This design was run with modified .lib files in place of the original ASAP7 PDK's. Gate delays, capacitances and power were changed (see the excerpt below), so these are not the results of the original ASAP7. The PDK's .lef, .gds and wire RC files are unchanged.

**src/rtl/uart_alu_intf_gen.sv**
```systemverilog
// Bridges UART RX/TX and the ALU: gathers multi-byte operands and an opcode from RX frames,
// then streams the ALU result back out to TX one byte at a time, with a stall timeout.
module uart_alu_intf_gen #(
    parameter int unsigned SIZEDATA       = 8,
    parameter int unsigned SIZEOP         = 6,
    parameter int unsigned TIMEOUT_CYCLES = 500000
) (
    input  logic                i_clock,
    input  logic                i_reset,
    input  logic                i_rx_done,
    input  logic [7:0]          i_rx_data,
    input  logic [SIZEDATA-1:0] i_alu_result,
    input  logic                i_tx_done,
    output logic [SIZEDATA-1:0] o_alu_datoa,
    output logic [SIZEDATA-1:0] o_alu_datob,
    output logic [SIZEOP-1:0]   o_alu_opcode,
    output logic [7:0]          o_tx_data,
    output logic                o_tx_signal,
    output logic                o_busy,
    output logic                o_timeout_err
);

    localparam int unsigned NBYTES = (SIZEDATA + 7) / 8;
    localparam int unsigned BW     = NBYTES * 8;
    localparam int unsigned CW     = $clog2(NBYTES + 1);
    localparam int unsigned TW     = $clog2(TIMEOUT_CYCLES + 1);

    localparam logic [CW-1:0] LastByte = CW'(NBYTES - 1);
    localparam logic [TW-1:0] TmoLast  = TW'(TIMEOUT_CYCLES - 1);

    typedef enum logic [2:0] {
        StRxA,
        StRxB,
        StRxOp,
        StAluWait,
        StTxSend,
        StTxWait
    } state_e;

    state_e                state_q, state_d;
    logic [CW-1:0]         byte_cnt_q, byte_cnt_d;
    logic [TW-1:0]         tmo_q, tmo_d;
    logic [BW-1:0]         shadow_q, shadow_d;
    logic [BW-1:0]         res_q, res_d;
    logic [SIZEDATA-1:0]   datoa_q, datoa_d;
    logic [SIZEDATA-1:0]   datob_q, datob_d;
    logic [SIZEOP-1:0]     opcode_q, opcode_d;
    logic [7:0]            tx_data_q, tx_data_d;
    logic                  busy_q, busy_d;
    logic                  err_q, err_d;

    logic [BW-1:0]         rx_shift;
    logic [BW-1:0]         alu_ext;
    logic                  count_en;
    logic                  last_rx_byte;

    // New byte enters at the top so the first byte received ends up in the LSB position.
    assign rx_shift     = (shadow_q >> 8) | (BW'(i_rx_data) << (BW - 8));
    assign alu_ext      = BW'(i_alu_result);
    assign last_rx_byte = (byte_cnt_q == LastByte);

    always_comb begin
        state_d    = state_q;
        byte_cnt_d = byte_cnt_q;
        tmo_d      = tmo_q;
        shadow_d   = shadow_q;
        res_d      = res_q;
        datoa_d    = datoa_q;
        datob_d    = datob_q;
        opcode_d   = opcode_q;
        tx_data_d  = tx_data_q;
        busy_d     = busy_q;
        err_d      = err_q;
        count_en   = 1'b0;

        unique case (state_q)
            StRxA: begin
                if (i_rx_done) begin
                    tmo_d    = '0;
                    err_d    = 1'b0;
                    busy_d   = 1'b1;
                    shadow_d = rx_shift;
                    if (last_rx_byte) begin
                        byte_cnt_d = '0;
                        datoa_d    = rx_shift[SIZEDATA-1:0];
                        state_d    = StRxB;
                    end else begin
                        byte_cnt_d = byte_cnt_q + 1'b1;
                    end
                end else if (byte_cnt_q == '0) begin
                    // Idle: nothing to time out on.
                    tmo_d = '0;
                end else begin
                    count_en = 1'b1;
                end
            end
            StRxB: begin
                if (i_rx_done) begin
                    tmo_d    = '0;
                    shadow_d = rx_shift;
                    if (last_rx_byte) begin
                        byte_cnt_d = '0;
                        datob_d    = rx_shift[SIZEDATA-1:0];
                        state_d    = StRxOp;
                    end else begin
                        byte_cnt_d = byte_cnt_q + 1'b1;
                    end
                end else begin
                    count_en = 1'b1;
                end
            end
            StRxOp: begin
                if (i_rx_done) begin
                    tmo_d    = '0;
                    opcode_d = i_rx_data[SIZEOP-1:0];
                    state_d  = StAluWait;
                end else begin
                    count_en = 1'b1;
                end
            end
            StAluWait: begin
                tx_data_d  = alu_ext[7:0];
                res_d      = alu_ext >> 8;
                byte_cnt_d = '0;
                tmo_d      = '0;
                state_d    = StTxSend;
            end
            StTxSend: begin
                tmo_d   = '0;
                state_d = StTxWait;
            end
            StTxWait: begin
                if (i_tx_done) begin
                    if (last_rx_byte) begin
                        byte_cnt_d = '0;
                        busy_d     = 1'b0;
                        state_d    = StRxA;
                    end else begin
                        byte_cnt_d = byte_cnt_q + 1'b1;
                        tx_data_d  = res_q[7:0];
                        res_d      = res_q >> 8;
                        state_d    = StTxSend;
                    end
                end else begin
                    count_en = 1'b1;
                end
            end
            default: state_d = StRxA;
        endcase

        // Only reached when no byte/handshake arrived this cycle, so an abort never loses data.
        if (count_en) begin
            if (tmo_q == TmoLast) begin
                err_d      = 1'b1;
                busy_d     = 1'b0;
                byte_cnt_d = '0;
                tmo_d      = '0;
                shadow_d   = '0;
                state_d    = StRxA;
            end else begin
                tmo_d = tmo_q + 1'b1;
            end
        end
    end

    always_ff @(posedge i_clock) begin
        if (i_reset) begin
            state_q    <= StRxA;
            byte_cnt_q <= '0;
            tmo_q      <= '0;
            shadow_q   <= '0;
            res_q      <= '0;
            datoa_q    <= '0;
            datob_q    <= '0;
            opcode_q   <= '0;
            tx_data_q  <= '0;
            busy_q     <= 1'b0;
            err_q      <= 1'b0;
        end else begin
            state_q    <= state_d;
            byte_cnt_q <= byte_cnt_d;
            tmo_q      <= tmo_d;
            shadow_q   <= shadow_d;
            res_q      <= res_d;
            datoa_q    <= datoa_d;
            datob_q    <= datob_d;
            opcode_q   <= opcode_d;
            tx_data_q  <= tx_data_d;
            busy_q     <= busy_d;
            err_q      <= err_d;
        end
    end

    assign o_alu_datoa   = datoa_q;
    assign o_alu_datob   = datob_q;
    assign o_alu_opcode  = opcode_q;
    assign o_tx_data     = tx_data_q;
    assign o_tx_signal   = (state_q == StTxSend);
    assign o_busy        = busy_q;
    assign o_timeout_err = err_q;

endmodule

```
**config.mk**
```make
export PLATFORM = asap7
export DESIGN_NAME = uart_alu_intf_gen
export DESIGN_NICKNAME = d
export VERILOG_FILES = /design/src/rtl/uart_alu_intf_gen.sv
export SDC_FILE = /design/constraint.sdc
export NUM_CORES = 1
export LEC_CHECK = 0
export ABC_AREA = 0
export BUFFER_PORTS_ARGS = -buffer_cell BUFx2_ASAP7_75t_R
export CAP_MARGIN = 20
export CORE_UTILIZATION = 35
export CORNER = WC
export DETAILED_ROUTE_END_ITERATION = 10
export GPL_TIMING_DRIVEN = 0
export PLACE_DENSITY = 0.6
export SETUP_SLACK_MARGIN = 15.0
export SLEW_MARGIN = 20
export SYNTH_ARGS = -nofsm -noshare
export SYNTH_HDL_FRONTEND = slang
export SYNTH_SLANG_ARGS = --single-unit
export WC_NLDM_LIB_FILES = /design/modified/asap7sc7p5t_AO_RVT_SS_nldm_211120.lib /design/modified/asap7sc7p5t_INVBUF_RVT_SS_nldm_220122.lib /design/modified/asap7sc7p5t_OA_RVT_SS_nldm_211120.lib /design/modified/asap7sc7p5t_SIMPLE_RVT_SS_nldm_211120.lib /design/modified/asap7sc7p5t_SEQ_RVT_SS_nldm_220123.lib
```
**constraint.sdc**
```tcl
# times in ps, capacitances in fF
create_clock -name i_clock -period 390 [get_ports i_clock]
set_clock_uncertainty 15 [all_clocks]
set_input_delay 39 -clock i_clock [delete_from_list [all_inputs] [get_ports i_clock]]
set_output_delay 39 -clock i_clock [all_outputs]
set_load 2 [all_outputs]
```
**asap7_excerpts/config.mk**
```make
# From asap7/config.mk (excerpt)
# A value set with ?= is a default, which the design's own settings replace.
export DONT_USE_CELLS          = *x1p*_ASAP7* *xp*_ASAP7*
export DONT_USE_CELLS          += SDF* ICG*
export MIN_ROUTING_LAYER       ?= M2
export MIN_CLK_ROUTING_LAYER   ?= M4
export MAX_ROUTING_LAYER       ?= M7
```
**asap7_excerpts/tech.lef**
```lef
# From asap7/lef/asap7_tech_1x_201209.lef (excerpt)
LAYER M1
  TYPE ROUTING ;
  DIRECTION VERTICAL ;
  PITCH 0.036 ;
  WIDTH 0.018 ;
END M1
LAYER M2
  TYPE ROUTING ;
  DIRECTION HORIZONTAL ;
  WIDTH 0.018 ;
  PITCH 0.045 0.036 ;
END M2
LAYER M3
  TYPE ROUTING ;
  DIRECTION VERTICAL ;
  PITCH 0.036 ;
  WIDTH 0.018 ;
END M3
LAYER M4
  TYPE ROUTING ;
  DIRECTION HORIZONTAL ;
  PITCH 0.048 ;
  WIDTH 0.024 ;
END M4
LAYER M5
  TYPE ROUTING ;
  DIRECTION VERTICAL ;
  PITCH 0.048 ;
  WIDTH 0.024 ;
END M5
LAYER M6
  TYPE ROUTING ;
  DIRECTION HORIZONTAL ;
  PITCH 0.064 ;
  WIDTH 0.032 ;
END M6
LAYER M7
  TYPE ROUTING ;
  DIRECTION VERTICAL ;
  PITCH 0.064 ;
  WIDTH 0.032 ;
  TYPE ROUTING ;
  DIRECTION VERTICAL ;
END M7
# From asap7/lef/asap7sc7p5t_28_R_1x_220121a.lef (excerpt)
SITE asap7sc7p5t
  CLASS CORE ;
  SIZE 0.054 BY 0.270 ;
END asap7sc7p5t
```
**asap7_excerpts/setRC.tcl**
```tcl
# From asap7/setRC.tcl (excerpt)
# Resistance in kohm and capacitance in fF, per um of wire. Final timing uses extracted values instead.
set_layer_rc -layer M2 -resistance 4.62311E-02 -capacitance 1.84542E-01
set_layer_rc -layer M3 -resistance 3.63251E-02 -capacitance 1.53955E-01
set_layer_rc -layer M4 -resistance 2.03083E-02 -capacitance 1.89434E-01
set_layer_rc -layer M5 -resistance 1.93005E-02 -capacitance 1.71593E-01
set_layer_rc -layer M6 -resistance 1.18619E-02 -capacitance 1.76146E-01
set_layer_rc -layer M7 -resistance 1.25311E-02 -capacitance 1.47030E-01
set_wire_rc -signal -resistance 3.23151E-02 -capacitance 1.73323E-01
set_wire_rc -clock -resistance 5.13971E-02 -capacitance 1.44549E-01
```
**asap7_excerpts/modified/cells.lib**
```liberty
/* Modified .lib (not the original ASAP7 values) */
/* Excerpt of the modified library that the flow read. It holds, for a selection of cell families,
   the type with the most instances after synthesis of the first run. Some cells of the worst setup
   path after synthesis of the first run are included. Delay tables are given for some arcs of that
   path, cut to the rows and columns near its slews and loads. The other tables are samples, cut to
   their first index points. All files have the units and conditions of the first. Everything else
   is left out. */
/* /design/modified/asap7sc7p5t_AO_RVT_SS_nldm_211120.lib (modified) */
library (asap7sc7p5t_AO_RVT_SS_nldm_211120) {
  delay_model : table_lookup;
  capacitive_load_unit (1,ff);
  leakage_power_unit : "1pW";
  time_unit : "1ps";
  voltage_unit : "1V";
  nom_voltage : 0.63;
  lu_table_template (delay_template_7x7_x1) {
    variable_1 : input_net_transition;
    variable_2 : total_output_net_capacitance;
  }
  power_lut_template (power_template_7x7_x1) {
    variable_1 : input_transition_time;
    variable_2 : total_output_net_capacitance;
  }
  cell (AO21x1_ASAP7_75t_R) {
    area : 0.08748;
    leakage_power () {
      value : 2552.91;
    }
    pin (Y) {
      direction : output;
      function : "(A1 * A2) + (B)";
      timing () {
        related_pin : "A1";
        timing_sense : positive_unate;
        timing_type : combinational;
        cell_rise (delay_template_7x7_x1) {
          index_1 ("5, 10, 20");
          index_2 ("0.72, 1.44, 2.88");
          values ( \
            "13.4917, 16.3627, 21.6521", \
            "14.1821, 17.0548, 22.3434", \
            "15.5175, 18.3714, 23.6618" \
          );
        }
      }
      internal_power () {
        related_pin : "B";
        when : "(!A1 * !A2)";
        rise_power (power_template_7x7_x1) {
          index_1 ("5, 10, 20");
          index_2 ("0.72, 1.44, 2.88");
          values ( \
            "0.0602742, 0.0622515, 0.0637626", \
            "0.0585283, 0.060582, 0.0622359", \
            "0.0553182, 0.0571353, 0.059193" \
          );
        }
      }
    }
    pin (A1) {
      direction : input;
      capacitance : 0.42704;
    }
    pin (A2) {
      direction : input;
      capacitance : 0.438449;
    }
    pin (B) {
      direction : input;
      capacitance : 0.439187;
    }
  }
}
/* /design/modified/asap7sc7p5t_INVBUF_RVT_SS_nldm_220122.lib (modified) */
library (asap7sc7p5t_INVBUF_RVT_SS_nldm_211120) {
  lu_table_template (delay_template_7x7_x1) {
    variable_1 : input_net_transition;
    variable_2 : total_output_net_capacitance;
  }
  power_lut_template (power_template_7x7_x1) {
    variable_1 : input_transition_time;
    variable_2 : total_output_net_capacitance;
  }
  cell (BUFx2_ASAP7_75t_R) {
    area : 0.0729;
    leakage_power () {
      value : 4809.05;
    }
    pin (Y) {
      direction : output;
      function : "A";
      internal_power () {
        related_pin : "A";
        rise_power (power_template_7x7_x1) {
          index_1 ("5, 10, 20");
          index_2 ("1.44, 2.88, 5.76");
          values ( \
            "0.0835297, 0.0873343, 0.0903117", \
            "0.082375, 0.0860521, 0.0890612", \
            "0.0798344, 0.0829502, 0.0861271" \
          );
        }
      }
    }
    pin (A) {
      direction : input;
      capacitance : 0.400135;
    }
  }
  cell (BUFx3_ASAP7_75t_R) {
    area : 0.08748;
    pin (Y) {
      direction : output;
      function : "A";
      timing () {
        related_pin : "A";
        timing_sense : positive_unate;
        timing_type : combinational;
        cell_rise (delay_template_7x7_x1) {
          index_1 ("5, 10");
          index_2 ("1.44, 2.88");
          values ( \
            "15.777, 18.5327", \
            "17.0709, 19.8149" \
          );
        }
      }
    }
    pin (A) {
      direction : input;
      capacitance : 0.464289;
    }
  }
  cell (INVx1_ASAP7_75t_R) {
    area : 0.04374;
    leakage_power () {
      value : 1534.53;
    }
    pin (Y) {
      direction : output;
      function : "!A";
      timing () {
        related_pin : "A";
        timing_sense : negative_unate;
        timing_type : combinational;
        cell_rise (delay_template_7x7_x1) {
          index_1 ("20, 40");
          index_2 ("0.72, 1.44, 2.88");
          values ( \
            "11.8638, 15.6225, 22.8662", \
            "15.7308, 20.9244, 28.7865" \
          );
        }
      }
    }
    pin (A) {
      direction : input;
      capacitance : 0.54404;
    }
  }
}
/* /design/modified/asap7sc7p5t_OA_RVT_SS_nldm_211120.lib (modified) */
library (asap7sc7p5t_OA_RVT_SS_nldm_211120) {
  lu_table_template (delay_template_7x7_x1) {
    variable_1 : input_net_transition;
    variable_2 : total_output_net_capacitance;
  }
  cell (OA211x2_ASAP7_75t_R) {
    area : 0.11664;
    leakage_power () {
      value : 3614;
    }
    pin (Y) {
      direction : output;
      function : "(A1 * B * C) + (A2 * B * C)";
    }
    pin (A1) {
      direction : input;
      capacitance : 0.321288;
    }
    pin (A2) {
      direction : input;
      capacitance : 0.341796;
    }
    pin (B) {
      direction : input;
      capacitance : 0.259109;
    }
    pin (C) {
      direction : input;
      capacitance : 0.266361;
    }
  }
  cell (OA21x2_ASAP7_75t_R) {
    area : 0.10206;
    pin (Y) {
      direction : output;
      function : "(A1 * B) + (A2 * B)";
      timing () {
        related_pin : "A2";
        timing_sense : positive_unate;
        timing_type : combinational;
        cell_rise (delay_template_7x7_x1) {
          index_1 ("10, 20");
          index_2 ("1.44, 2.88");
          values ( \
            "16.1917, 19.2102", \
            "17.9007, 20.8885" \
          );
        }
      }
    }
    pin (A1) {
      direction : input;
      capacitance : 0.364234;
    }
    pin (A2) {
      direction : input;
      capacitance : 0.385476;
    }
    pin (B) {
      direction : input;
      capacitance : 0.377442;
    }
  }
}
/* /design/modified/asap7sc7p5t_SIMPLE_RVT_SS_nldm_211120.lib (modified) */
library (asap7sc7p5t_SIMPLE_RVT_SS_nldm_211120) {
  lu_table_template (delay_template_7x7_x1) {
    variable_1 : input_net_transition;
    variable_2 : total_output_net_capacitance;
  }
  cell (AND3x1_ASAP7_75t_R) {
    area : 0.08748;
    leakage_power () {
      value : 3166.38;
    }
    pin (Y) {
      direction : output;
      function : "(A * B * C)";
    }
    pin (A) {
      direction : input;
      capacitance : 0.384068;
    }
    pin (B) {
      direction : input;
      capacitance : 0.357793;
    }
    pin (C) {
      direction : input;
      capacitance : 0.35724;
    }
  }
  cell (AND4x1_ASAP7_75t_R) {
    area : 0.10206;
    pin (Y) {
      direction : output;
      function : "(A * B * C * D)";
      timing () {
        related_pin : "D";
        timing_sense : positive_unate;
        timing_type : combinational;
        cell_rise (delay_template_7x7_x1) {
          index_1 ("5, 10, 20");
          index_2 ("0.72, 1.44");
          values ( \
            "35.147, 40.4246", \
            "36.0658, 41.3319", \
            "37.6068, 42.8867" \
          );
        }
      }
    }
    pin (A) {
      direction : input;
      capacitance : 0.387143;
    }
    pin (B) {
      direction : input;
      capacitance : 0.357659;
    }
    pin (C) {
      direction : input;
      capacitance : 0.355116;
    }
    pin (D) {
      direction : input;
      capacitance : 0.368537;
    }
  }
  cell (NAND2x1_ASAP7_75t_R) {
    area : 0.08748;
    leakage_power () {
      value : 1978.61;
    }
    pin (Y) {
      direction : output;
      function : "(!A) + (!B)";
      timing () {
        related_pin : "A";
        timing_sense : negative_unate;
        timing_type : combinational;
        cell_rise (delay_template_7x7_x1) {
          index_1 ("5, 10, 20");
          index_2 ("0.72, 1.44");
          values ( \
            "10.7183, 14.1169", \
            "11.8956, 15.3234", \
            "14.4288, 17.8358" \
          );
        }
      }
    }
    pin (A) {
      direction : input;
      capacitance : 0.804662;
    }
    pin (B) {
      direction : input;
      capacitance : 0.804266;
    }
  }
  cell (NOR2x1_ASAP7_75t_R) {
    area : 0.08748;
    leakage_power () {
      value : 2042.32;
    }
    pin (Y) {
      direction : output;
      function : "(!A * !B)";
      timing () {
        related_pin : "A";
        timing_sense : negative_unate;
        timing_type : combinational;
        cell_rise (delay_template_7x7_x1) {
          index_1 ("5, 10");
          index_2 ("0.72, 1.44");
          values ( \
            "7.66959, 10.2271", \
            "8.56724, 11.1438" \
          );
        }
      }
    }
    pin (A) {
      direction : input;
      capacitance : 0.742762;
    }
    pin (B) {
      direction : input;
      capacitance : 0.754967;
    }
  }
  cell (OR3x1_ASAP7_75t_R) {
    area : 0.08748;
    leakage_power () {
      value : 2271.29;
    }
    pin (Y) {
      direction : output;
      function : "(A) + (B) + (C)";
    }
    pin (A) {
      direction : input;
      capacitance : 0.455819;
    }
    pin (B) {
      direction : input;
      capacitance : 0.424049;
    }
    pin (C) {
      direction : input;
      capacitance : 0.424482;
    }
  }
  cell (OR4x1_ASAP7_75t_R) {
    area : 0.10206;
    pin (Y) {
      direction : output;
      function : "(A) + (B) + (C) + (D)";
      timing () {
        related_pin : "C";
        timing_sense : positive_unate;
        timing_type : combinational;
        cell_fall (delay_template_7x7_x1) {
          index_1 ("40, 80");
          index_2 ("1.44, 2.88");
          values ( \
            "58.1908, 66.7848", \
            "63.7245, 72.3675" \
          );
        }
      }
    }
    pin (A) {
      direction : input;
      capacitance : 0.45981;
    }
    pin (B) {
      direction : input;
      capacitance : 0.4232;
    }
    pin (C) {
      direction : input;
      capacitance : 0.419858;
    }
    pin (D) {
      direction : input;
      capacitance : 0.435705;
    }
  }
}
/* /design/modified/asap7sc7p5t_SEQ_RVT_SS_nldm_220123.lib (modified) */
library (asap7sc7p5t_SEQ_RVT_SS_nldm_220123) {
  lu_table_template (delay_template_7x7) {
    variable_1 : input_net_transition;
    variable_2 : total_output_net_capacitance;
  }
  power_lut_template (passive_power_template_7x1) {
    variable_1 : input_transition_time;
  }
  cell (DFFHQNx1_ASAP7_75t_R) {
    area : 0.2916;
    leakage_power () {
      value : 6485.37;
    }
    pin (QN) {
      direction : output;
      function : "IQN";
      timing () {
        related_pin : "CLK";
        timing_sense : non_unate;
        timing_type : rising_edge;
        cell_fall (delay_template_7x7) {
          index_1 ("5, 10");
          index_2 ("1.44, 2.88");
          values ( \
            "62.5737, 73.1668", \
            "64.0387, 74.6424" \
          );
        }
      }
    }
    pin (CLK) {
      direction : input;
      capacitance : 0.348378;
      internal_power () {
        when : "(!D * !QN)";
        fall_power (passive_power_template_7x1) {
          index_1 ("5, 10");
          values ( \
            "0.428737, 0.426739" \
          );
        }
      }
    }
    pin (D) {
      direction : input;
      capacitance : 0.409286;
    }
    ff (IQN,IQNN) {
      clocked_on : "CLK";
      next_state : "!D";
    }
  }
}
```
The following results are with the modified .lib, not the original.
After elaboration in Yosys (flattened, before gate mapping)
Index checks and enable logic that the tools add are counted.

operators by class
  reductions and logical operators = 11
  mux-type cells = 43
  add/sub/neg operators = 2
  eq/ne operators = 10
  bitwise logic cells = 1

operators by type and width
  kind                                           count
  2-to-1 mux 19 bit                              5
  one-hot mux 19 bit (3 select lines)            1
  2-to-1 mux 8 bit                               4
  one-hot mux 8 bit (2 select lines)             2
  2-to-1 mux 3 bit                               9
  adder 19 x 1 -> 19 bit, second input constant  1
  == test 19 bit, second input constant          1
  2-to-1 mux 1 bit                               18
  one-hot mux 3 bit (6 select lines)             1
  AND reduction 3 bit                            4
  == test 3 x 2 -> 1 bit, second input constant  2
  == test 3 bit, second input constant           2
  one-hot mux 1 bit (3 select lines)             2
  OR reduction 2 bit                             3
  != test 2 bit, second input constant           2
  != test 4 bit, second input constant           1
  nonzero test 4 bit                             1
  == test 3 x 1 -> 1 bit, second input constant  1
  logical NOT 3 bit                              1
  != test 3 x 1 -> 1 bit, second input constant  1
  one-hot mux 1 bit (2 select lines)             1
  AND reduction 2 bit                            1
  nonzero test 2 bit                             1
  adder 1 bit, second input constant             1
  inverter 1 bit                                 1

storage, ports and cells
  register bits = 63

Longest topological paths before layout
Gate-level depths: netlist of the first run.

  depth after elaboration = 6
  mapped depth = 8
  gate-level depth less buffers = 5

Worst setup path after synthesis of the first run
No wires, ideal clock.

  kind = reg2reg
  start = register tmo_q[0]
  end = register tmo_q[15]
  buffers on the path = 2
  arrival = 290.2 ps
  setup slack = 63.3 ps
  stages on the path, launching flop included = 8
  path through = DFFHQNx1 -> OR4x1 -> BUFx6f -> OR4x1 -> INVx1 -> AND4x1 -> OA21x2 -> BUFx3

on the way
  word-level cells in the longest chain between the ends = 3
  elaborated cells on any way between the ends = 4
  classes of those cells = 1 x add/sub; 1 x eq/ne; 2 x mux

RTL lines
  element                                                   line      RTL
  start, declared                                           42        logic [TW-1:0] tmo_q, tmo_d;
  start signal, assigned                                    182       tmo_q <= tmo_d;
  adder 19 x 1 -> 19 bit or == test 19 bit (tied branches)  161, 153
  2-to-1 mux 19 bit *                                       153       if (tmo_q == TmoLast) begin
  2-to-1 mux 19 bit *                                       152       if (count_en) begin

Every way passes the cells marked *; elsewhere a longest branch is shown, timed or not.
A chain may end at the register's enable or synchronous reset.

Final worst setup path of the first run
Same ends and word-level chain as after synthesis.

Cells and area after synthesis of the first run, for the excerpt's cell types
cells by type
  cell              count  area (um^2)
  DFFHQNx1          55     16.038
  INVx1             54     2.362
  BUFx2             49     3.572
  AO21x1            44     3.849
  OA211x2           22     2.566
  OA21x2            22     2.245
  NAND2x1           18     1.575
  NOR2x1            16     1.400
  OR3x1             12     1.050
  AND3x1            11     0.962
  OR4x1             10     1.021
  AND4x1            9      0.919
  BUFx3             4      0.350
  other types (15)  52     6.342
  all cells         378    44.250

Slew, load and delay along the worst setup path after synthesis of the first run
No wires, ideal clock.

start of the path
  kind = reg2reg
  clock arrival at the launching flip-flop = 0.0 ps

arc by arc
  cell      arc      edges       input transition (ps)  output load (fF)  arc delay (ps)
  DFFHQNx1  CLK->QN  rise->fall  0.0                    2.63              69.9
  OR4x1     C->Y     fall->fall  42.4                   1.74              60.3
  BUFx6f    A->Y     fall->fall  28.1                   6.60              26.1
  OR4x1     A->Y     fall->fall  13.6                   2.09              52.8
  INVx1     A->Y     fall->rise  31.0                   1.15              16.7
  AND4x1    D->Y     rise->rise  19.9                   0.39              35.1
  OA21x2    A2->Y    rise->rise  14.9                   0.46              15.0
  BUFx3     A->Y     rise->rise  6.6                    0.41              14.2

at the end point
  arrival = 290.2 ps
  required time = 353.5 ps
  setup slack = 63.3 ps

The following results are with the modified .lib, not the original.
==> results of run 1 <==
-- worst reg2reg max path, stage by stage (launching register included) --
cell and delay, ps:
DFFHQNx1 83, OR4x1 65, BUFx6f 28, OR4x1 58, INVx1 20, AND4x1 36
OA21x2 15, BUFx3 14
-- cell families after synthesis --
kind of cell / after synthesis / synth area share [%]
buf+inv: 111 / 15.5
simple gates: 98 / 21.3
flops: 55 / 36.2
compound gates: 114 / 27.0
-- report_power, final --
group | switching, W | internal [W]
logic | 0.0000225 | 0.0000185
clock network | 0.0000360 | 0.0000127
registers | 0.00000176 | 0.000132
total | 0.0000603 | 0.000163
-- layout make-up --
| cell class | count | area (sq um) | area share, % |
|---|---|---|---|
| Buffer | 57 | 4.51 | 8.71 |
| Clock buffer | 5 | 0.510 | 0.986 |
| Clock inverter | 3 | 0.219 | 0.423 |
| Inverter | 54 | 2.36 | 4.56 |
| Multi-Input combinational cell | 212 | 21.3 | 41.3 |
| Sequential cell | 55 | 16.0 | 31.0 |
| Tap cell | 82 | 2.39 | 4.62 |
| Timing Repair Buffer | 60 | 4.37 | 8.45 |
-- per-layer routing --
layer  part of all wire [%]  GRT usage [%]  up-vias
M5                      2.1           1.38        0
M1                        -              -     1390
M3                       47           12.3      192
M4                      8.6           1.91       25
M2                       42           14.9     1816
M7                        0              0        -
M6                        0              0        0
-- layout by cell type, fill, tap and decap left out, types with 5 or more instances in the layout --
master    instances
NAND2x1          18
OR2x2             6
INVx1            54
OA211x2          22
AND3x1           11
OR4x1            10
OA21x2           22
BUFx4             5
AOI21x1           9
OR3x1            12
DFFHQNx1         55
AO32x1            5
AO21x1           44
BUFx2           109
AND4x1            9
NOR2x1           16
OAI21x1           6
AND2x2            5
-- worst min-delay path by stage --
stage                                 to                    from  slack, ps
3_5_place_dp      tmo_q[16]$_SDFFE_PP0P_  tmo_q[16]$_SDFFE_PP0P_         44
4_1_cts        o_tx_data[0]$_SDFFE_PP0P_                 i_reset          2
6_report       o_tx_data[7]$_SDFFE_PP0P_                 i_reset          2
2_1_floorplan  o_tx_data[0]$_SDFFE_PP0P_         i_alu_result[0]         36
5_1_grt        o_tx_data[1]$_SDFFE_PP0P_                 i_reset          1
3_3_place_gp      tmo_q[17]$_SDFFE_PP0P_  tmo_q[17]$_SDFFE_PP0P_         44
-- state kept, by name, indices dropped and copies added, names as in the netlist --
signal,cells
o_alu_opcode,6
o_busy,1
o_tx_data,8
tmo_q,19
o_timeout_err,1
o_alu_datob,8
o_alu_datoa,8
state_q,3
byte_cnt_q,1
-- timing repair --
| item | CTS | global route |
|---|---|---|
| hold endpoints to repair | 10 | 0 |
| hold buffers | 9 | 0 |
| setup endpoints to repair | 0 | 0 |
| resized for setup | 0 | 0 |
| setup buffers | 0 | 0 |
-- stage by stage --
| stage | hold WS, ps | instances | utilization (%) | power [W] | setup slack (ps) |
|---|---|---|---|---|---|
| 2_1_floorplan | 36.1 | 378 | - | 0.000169 | 63.3 |
| 3_3_place_gp | 44.1 | 511 | 40.7 | 0.000180 | 46.1 |
| 3_5_place_dp | 44.4 | 511 | 40.7 | 0.000180 | 44.4 |
| 4_1_cts | 2.42 | 528 | 41.8 | 0.000227 | 45.2 |
| 5_1_grt | 1.43 | 528 | 41.8 | 0.000233 | 35.3 |
| 6_report | 2.37 | 528 | 41.8 | 0.000225 | 43.2 |
==> out/qor.yml, run 1 <==
status: "complete, no violations"
cap_violations: 0
drc: 0
hpwl_um: 671
netlist_instances: 378
endpoint: "tmo_q[15]$_SDFFE_PP0P_"
drtAntennaViolNets: 0
synth_area_leaders: "DFFHQNx1 36%, AO21x1 8.7%, BUFx2 8.1%"
cts_sinks: 55
rows: 41
syn_avg_cell_area_sq_um: 0.117
arrival_ps: 378
rsz0062_at_grt: "no"
yosysUniqueCellTypes: 28
synth_top_area_share_pct: 36.2
crit_cells: 7
crit_family: "simple AND/OR/NAND/NOR gates"
critPathLaunch: "tmo_q[0]$_SDFFE_PP0P_"
grt_pass1_vias: 3185
slew_violations: 0
antenna_cells: 0
io_buffer_count: 51
yosysMostFrequentCell: "DFFHQNx1"
holdCritPathClass: "in2reg"
cp_common_cell: "OR4x1"
firstDrtPassIters: 3
crit_type: "reg2reg"
fin_crit_sh_pct: 88.9
num_vias: 3423
syn_to_final_growth_pct: 16.9
startpoint_type: "register"
synth_area_leader_cell: "DFFHQNx1"
clk_pin_slew_ps: 32
placed_area_sq_um: 50.4
die_w_um: 13.2
wl_m3_um: 425
vdd.ir_drop.worst_uv: 2740
die_h_um: 13.2
fill_cells: 638
core_area_sq_um: 124
ys.warnings.count: 1
final-hold-violation-count: 0
rr_worst_depth: 7
holdPathStages: 3
worstMarginPinSlew_ps: 82.9
finalInstanceArea_sq_um: 51.7
ys_seq_area_share_pct: 36.2
grt_pass1_wl_um: 1470
synth_ff_type: "DFFHQNx1"
reg2reg_to: "tmo_q[15]$_SDFFE_PP0P_"
fin_crit_ps: 347
worstSetupEndpointType: "register"
wl_per_cell_um: 1.73
drt-initial-drc-count: 103
syn_area_sq_um: 44.3
gp_congestion: 0.559
pin_count: 53
tns_ps: 0
viasPerCell: 6.48
cts_tree: "built"
root_buffer: "BUFx4"
crit_chain: "OR4x1 > BUFx6f > OR4x1 > INVx1 > AND4x1 > OA21x2 > BUFx3"
wl_um: 911
relSlewSlack_pct: 74.1
wl_m4_um: 78
synth.net_count: 398
dieArea_sq_um: 175
grt_util_all_layers_pct: 6.25
r2r_setup_slack_ps: 43
clock_path_buffers: 2
power_density_mw_per_mm2: 4350
fmax_mhz: 2880
drive_above_1_share_pct: 41.0
path_max_fanout: 10
crit_buf_inv: 3
grt_overflow: 0
grt_max_degree: 18
wl_m2_um: 387
synthTopCellsByCount: "55 x DFFHQNx1, 54 x INVx1, 49 x BUFx2"
cts_buffers: 5
clkLatencyLatePin_ps: 59
cpMaxStageDelayCell: "DFFHQNx1"
setup_violations: 0
worst_r2r_startpoint: "tmo_q[0]$_SDFFE_PP0P_"
required_ps: 421
start_util_pct: 35.8
synth-seq-cells: 55
p_leak_nw: 1430
htree_levels: 2
final_nets: 465
critPathMaxStageDelay_ps: 83
synthArstFlopShare_pct: 0
Note: power is estimated with default switching activity, not from simulation.
==> run 2: changes to the inputs <==
CORE_MARGIN = 1.5   (was default)
GPL_ROUTABILITY_DRIVEN = 0   (was default)
SLEW_MARGIN = default   (was 20)
The following results are with the modified .lib, not the original.
==> run 2 against run 1 <==
  * Sequential share of layout area barely moved
  * Critical path depth did not move
  * Maximum frequency rose by 0.72%
  * Final area barely moved
  * Sequential power barely moved
  * Critical path type unchanged
==> out/qor.yml, run 2 (synthesis gave the netlist of run 1 again) <==
dieArea_sq_um: 203  # +16%
crit_type: "reg2reg"
cts_sinks: 55  # unchanged
setup_violations: 0  # unchanged
num_vias: 3407  # -0.47%
drtAntennaViolNets: 0  # unchanged
antenna_cells: 0  # unchanged
drc: 0  # unchanged
required_ps: 423  # about the same
clkLatencyLatePin_ps: 60  # about the same
final_util_pct: 41.7  # -0.17 points
p_total_w: 0.000227  # +0.90%
final_cell_mix: "110 x BUFx2, 55 x DFFHQNx1, 54 x INVx1, 44 x AO21x1"
largest_register_ffs: 19  # unchanged
path_max_fanout: 10  # unchanged
startpoint_type: "register"
worst_slack_ps: 45.7  # +2.48 ps
drive_above_1_share_pct: 41.0  # unchanged
die_h_um: 14.2  # +7.6%
htree_levels: 2  # unchanged
io_buffer_count: 51  # unchanged
worstSetupEndpointType: "register"
cts_tree: "built"
final-hold-violation-count: 0  # unchanged
clock_path_buffers: 2  # unchanged
pre_cts_ws_ps: 44.7  # +0.302 ps
hpwl_um: 702  # +4.6%
firstDrtPassIters: 3  # unchanged
finalInstanceArea_sq_um: 51.8  # about the same
syn_to_final_growth_pct: 17.0  # about the same
rows: 41  # unchanged
rsz0062_at_grt: "no"
viasPerCell: 6.45  # -0.47%
wl_per_cell_um: 1.78  # +3.0%
cap_violations: 0  # unchanged
cts_buffers: 5  # unchanged
clk_pin_slew_ps: 29  # -2 ps
r2r_setup_slack_ps: 46  # +2 ps
grt_pass1_vias: 3195  # +0.31%
die_w_um: 14.2  # +7.6%
fin_crit_ps: 344  # -2.48 ps
tns_ps: 0  # unchanged
placed_area_sq_um: 50.4  # unchanged
holdCritPathClass: "in2reg"
grt_pass1_wl_um: 1500  # +2.0%
fin_crit_sh_pct: 88.3  # -0.64 points
vdd.ir_drop.worst_uv: 2500  # -8.5%
post_cts_resized: 0  # unchanged
relSlewSlack_pct: 73.7  # -0.40 points
p_leak_nw: 1440  # +0.17%
final_nets: 465  # unchanged
root_buffer: "BUFx4"
final_common_cell: "BUFx2"
grt_overflow: 0  # unchanged
power_density_mw_per_mm2: 4380  # +0.82%
grt_util_all_layers_pct: 5.69  # -0.55 points
slew_violations: 0  # unchanged
arrival_ps: 377  # about the same
fill_cells: 637  # -0.16%
top_register: "tmo_q"
start_util_pct: 35.6  # -0.17 points
pin_count: 53  # unchanged
grt_max_degree: 18  # unchanged
wl_um: 938  # +3.0%
drt-initial-drc-count: 66  # -36%
core_area_sq_um: 124  # +0.48%
fmax_mhz: 2900  # +0.72%
status: "complete, no violations"
worstMarginPinSlew_ps: 84.2  # +1.29 ps
==> run 2: changes by cell type in the layout (fill, tap and decap cells not counted) <==
cell | before | now
INVx5 | 1 | 0
INVx6 | 0 | 1
INVx2 | 2 | 0
INVx3 | 0 | 1
BUFx2 | 109 | 110
==> run 2: repair_timing <==
action | 4_1_cts | 5_1_grt
setup endpoints to repair | 0 | 0
hold buffers | 9 | 0
hold endpoints to repair | 9 | 0
setup buffers | 0 | 0
==> run 2: through the flow <==
step,cells,hold slack (ps)
after floorplan,378,36.1
after global placement,511,43.9
after detailed placement,511,43.4
after CTS,528,2.36
after global routing,528,0.560
final,528,4.09
==> run 2: critical path, stage by stage (launching register included) <==
cell      delay (ps)
DFFHQNx1          83
OR4x1             64
BUFx6f            28
OR4x1             56
INVx1             20
AND4x1            36
OA21x2            15
BUFx3             14
==> run 2: area by class of cell <==
| cell class | instances | area [sq um] | share of cell area, % |
|---|---|---|---|
| sequential | 55 | 16.0 | 31.0 |
| inverter | 54 | 2.36 | 4.56 |
| clock buffer | 6 | 0.583 | 1.13 |
| tap | 82 | 2.39 | 4.62 |
| buffer | 57 | 4.51 | 8.70 |
| timing repair buffer | 60 | 4.37 | 8.45 |
| clock inverter | 2 | 0.190 | 0.366 |
| multi-input combinational | 212 | 21.3 | 41.2 |
==> run 2: metal layers <==
metal	global-route usage (%)	wire length [um]	vias up
M1	-	-	1390
M2	13.1	396	1823
M3	11.4	439	173
M4	1.87	83	21
M5	1.34	19	0
M6	0	0	0
M7	0	0	-
==> run 2: final timing paths <==
check / end / start / cells past startpoint
worst min-delay path: o_tx_data[7]$_SDFFE_PP0P_ / i_reset / 3
worst max-delay path: tmo_q[15]$_SDFFE_PP0P_ / tmo_q[0]$_SDFFE_PP0P_ / 7
worst max register to register: tmo_q[15]$_SDFFE_PP0P_ / tmo_q[0]$_SDFFE_PP0P_ / 7
worst min register to register: tmo_q[16]$_SDFFE_PP0P_ / tmo_q[16]$_SDFFE_PP0P_ / 1
==> run 2: report_power, final <==
group / internal (W) / switching [W] / total, W / leakage [nW]
logic: 0.0000185 / 0.0000226 / 0.0000422 / 1110
registers: 0.000132 / 0.00000180 / 0.000134 / 294
clock network: 0.0000139 / 0.0000367 / 0.0000507 / 30.3
==> run 3: changes to the inputs <==
CTS_BUF_LIST = BUFx8_ASAP7_75t_R   (was default)
GPL_TIMING_DRIVEN = 1   (was 0)
The following results are with the modified .lib, not the original.
==> run 3 against run 2 <==
  * Maximum frequency increased by 4.2%
  * Final cell count decreased by 9.8%
  * Global-route usage decreased by 0.26 points
  * Register-to-register slack improved by 14 ps
  * Flip-flop and latch count unchanged
  * Via count decreased by 5.0%
  * Combinational power decreased by 13%
  * Sequential share of layout area increased by 2.3 points
  * Hold slack got worse by 2.5 ps
  * Die area unchanged
==> out/qor.yml, run 3 (synthesis gave the netlist of run 1 again) <==
critPathMaxStageDelay_ps: 86  # +3 ps
reg2reg_to: "tmo_q[17]$_SDFFE_PP0P_"
relSlewSlack_pct: 65.2  # -8.5 points
final-hold-violation-count: 0  # unchanged
crit_cells: 5  # -2
viasPerCell: 6.80  # +5.3%
fin_crit_sh_pct: 84.7  # -3.5 points
wl_m4_um: 89  # +7.2%
startpoint_type: "register"
tns_ps: 0  # unchanged
pin_count: 53  # unchanged
core_area_sq_um: 124  # unchanged
htree_levels: 2  # unchanged
cts_sinks: 55  # unchanged
rows: 41  # unchanged
cpMaxStageDelayCell: "DFFHQNx1"
fin_crit_ps: 330  # -13.8 ps
firstDrtPassIters: 4  # +1
cap_violations: 0  # unchanged
num_vias: 3235  # -5.0%
vdd.ir_drop.worst_uv: 3040  # +21%
grt_max_degree: 35  # +17
grt_pass1_wl_um: 1430  # -4.3%
worstMarginPinSlew_ps: 111  # +27.2 ps
cts_buffers: 5  # unchanged
die_h_um: 14.2  # unchanged
clk_pin_slew_ps: 20  # -9 ps
crit_buf_inv: 0  # -3
path_max_fanout: 6  # -4
dieArea_sq_um: 203  # unchanged
drtAntennaViolNets: 0  # unchanged
hpwl_um: 659  # -6.1%
final_util_pct: 38.7  # -2.9 points
wl_per_cell_um: 1.90  # +6.8%
cts_tree: "built"
fill_cells: 614  # -3.6%
final_nets: 413  # -11%
final_cell_mix: "57 x BUFx2, 55 x DFFHQNx1, 54 x INVx1, 44 x AO21x1"
crit_family: "simple AND/OR/NAND/NOR gates"
io_buffer_count: 52  # +2.0%
power_density_mw_per_mm2: 4900  # +12%
arrival_ps: 352  # -25 ps
drt-initial-drc-count: 76  # +15%
rr_worst_depth: 5  # -2
drc: 0  # unchanged
syn_to_final_growth_pct: 8.83
crit_type: "reg2reg"
worstSetupEndpointType: "register"
die_w_um: 14.2  # unchanged
holdWs_ps: 1.56  # -2.54 ps
wl_um: 903  # -3.7%
root_buffer: "BUFx8"
grt_pass1_vias: 2940  # -8.0%
fmax_mhz: 3030  # +4.2%
r2r_setup_slack_ps: 60  # +14 ps
setup_violations: 0  # unchanged
final_common_cell: "BUFx2"
wl_m3_um: 413  # -5.9%
grt_util_all_layers_pct: 5.43  # -0.26 points
status: "complete, no violations"
start_util_pct: 35.6  # unchanged
p_leak_nw: 1200  # -16%
clkLatencyLatePin_ps: 50  # -10 ps
holdCritPathClass: "in2reg"
crit_chain: "OR3x2 > OR3x1 > OR4x1 > OR3x1 > OAI21x1"
rsz0062_at_grt: "no"
antenna_cells: 0  # unchanged
critPathLaunch: "tmo_q[5]$_SDFFE_PP0P_"
clock_path_buffers: 2  # unchanged
drive_above_1_share_pct: 33.2  # -7.8 points
top_register: "tmo_q"
required_ps: 412  # -11 ps
endpoint: "tmo_q[17]$_SDFFE_PP0P_"
worst_r2r_startpoint: "tmo_q[5]$_SDFFE_PP0P_"
grt_overflow: 0  # unchanged
largest_register_ffs: 19  # unchanged
wl_m2_um: 380  # -4.0%
cp_common_cell: "OR3x1"
slew_violations: 0  # unchanged
[run 3: changes by cell type in the layout (fill, tap and decap cells not counted), sizes merged]
cell	delta
BUF	-53
INV	+1
[run 3: report_power, final]
part	total (W)	internal, W	switching (W)
Clock	0.0000638	0.0000233	0.0000404
Combinational	0.0000366	0.0000154	0.0000204
Sequential	0.000136	0.000133	0.00000265
Total	0.000236	0.000171	0.0000634
[run 3: metrics by stage]
| stage | cell area (sq um) | std cells | setup WS [ps] | total power [W] |
|---|---|---|---|---|
| floorplan | 44.3 | 378 | 63.3 | 0.000169 |
| global placement | 46.6 | 463 | 60.0 | 0.000175 |
| detailed placement | 46.6 | 463 | 56.2 | 0.000176 |
| CTS | 48.0 | 474 | 61.4 | 0.000238 |
| global route | 48.2 | 476 | 49.6 | 0.000245 |
| finish | 48.2 | 476 | 59.5 | 0.000236 |
[run 3: tightest hold or removal path, stage by stage]
cell	delay, ps
BUFx2	17
NAND2x1	10
OA21x2	13
NOR2x1	5
[run 3: how the worst min path moves through the flow]
stage / start / depth (start not counted) / endpoint / slack [ps]
2_1_floorplan: i_alu_result[0] / 3 / o_tx_data[0]$_SDFFE_PP0P_ / 36
3_3_place_gp: tmo_q[17]$_SDFFE_PP0P_ / 1 / tmo_q[17]$_SDFFE_PP0P_ / 43
3_5_place_dp: tmo_q[16]$_SDFFE_PP0P_ / 1 / tmo_q[16]$_SDFFE_PP0P_ / 43
4_1_cts: i_rx_data[5] / 2 / o_alu_datoa[5]$_SDFFE_PP0P_ / 0.3
5_1_grt: i_rx_data[4] / 2 / o_alu_datob[4]$_SDFFE_PP0P_ / 0.09
6_report: i_alu_result[1] / 4 / o_tx_data[1]$_SDFFE_PP0P_ / 2
[run 3: final cells by class]
class	instances	area [sq um]	area share, %
inverters	54	2.36	4.90
repair buffers	65	4.86	10.1
flip-flops and latches	55	16.0	33.3
well taps	82	2.39	4.97
clock inverters	3	0.292	0.606
clock buffers	5	0.875	1.82
multi-input cells	212	21.3	44.3
[run 3: timing repair]
item                      CTS  global route
resized for setup           0             0
setup buffers               0             0
hold buffers                3             2
hold endpoints to repair    7             4
[run 3: routing by layer]
metal  GRT usage, %  up-vias  part of all wire, %
M1                -     1286                    -
M2             13.0     1726                   42
M3             10.3      199                   46
M4             2.03       24                  9.9
M5             1.28        0                  2.2
M6                0        0                    0
M7                0        -                    0
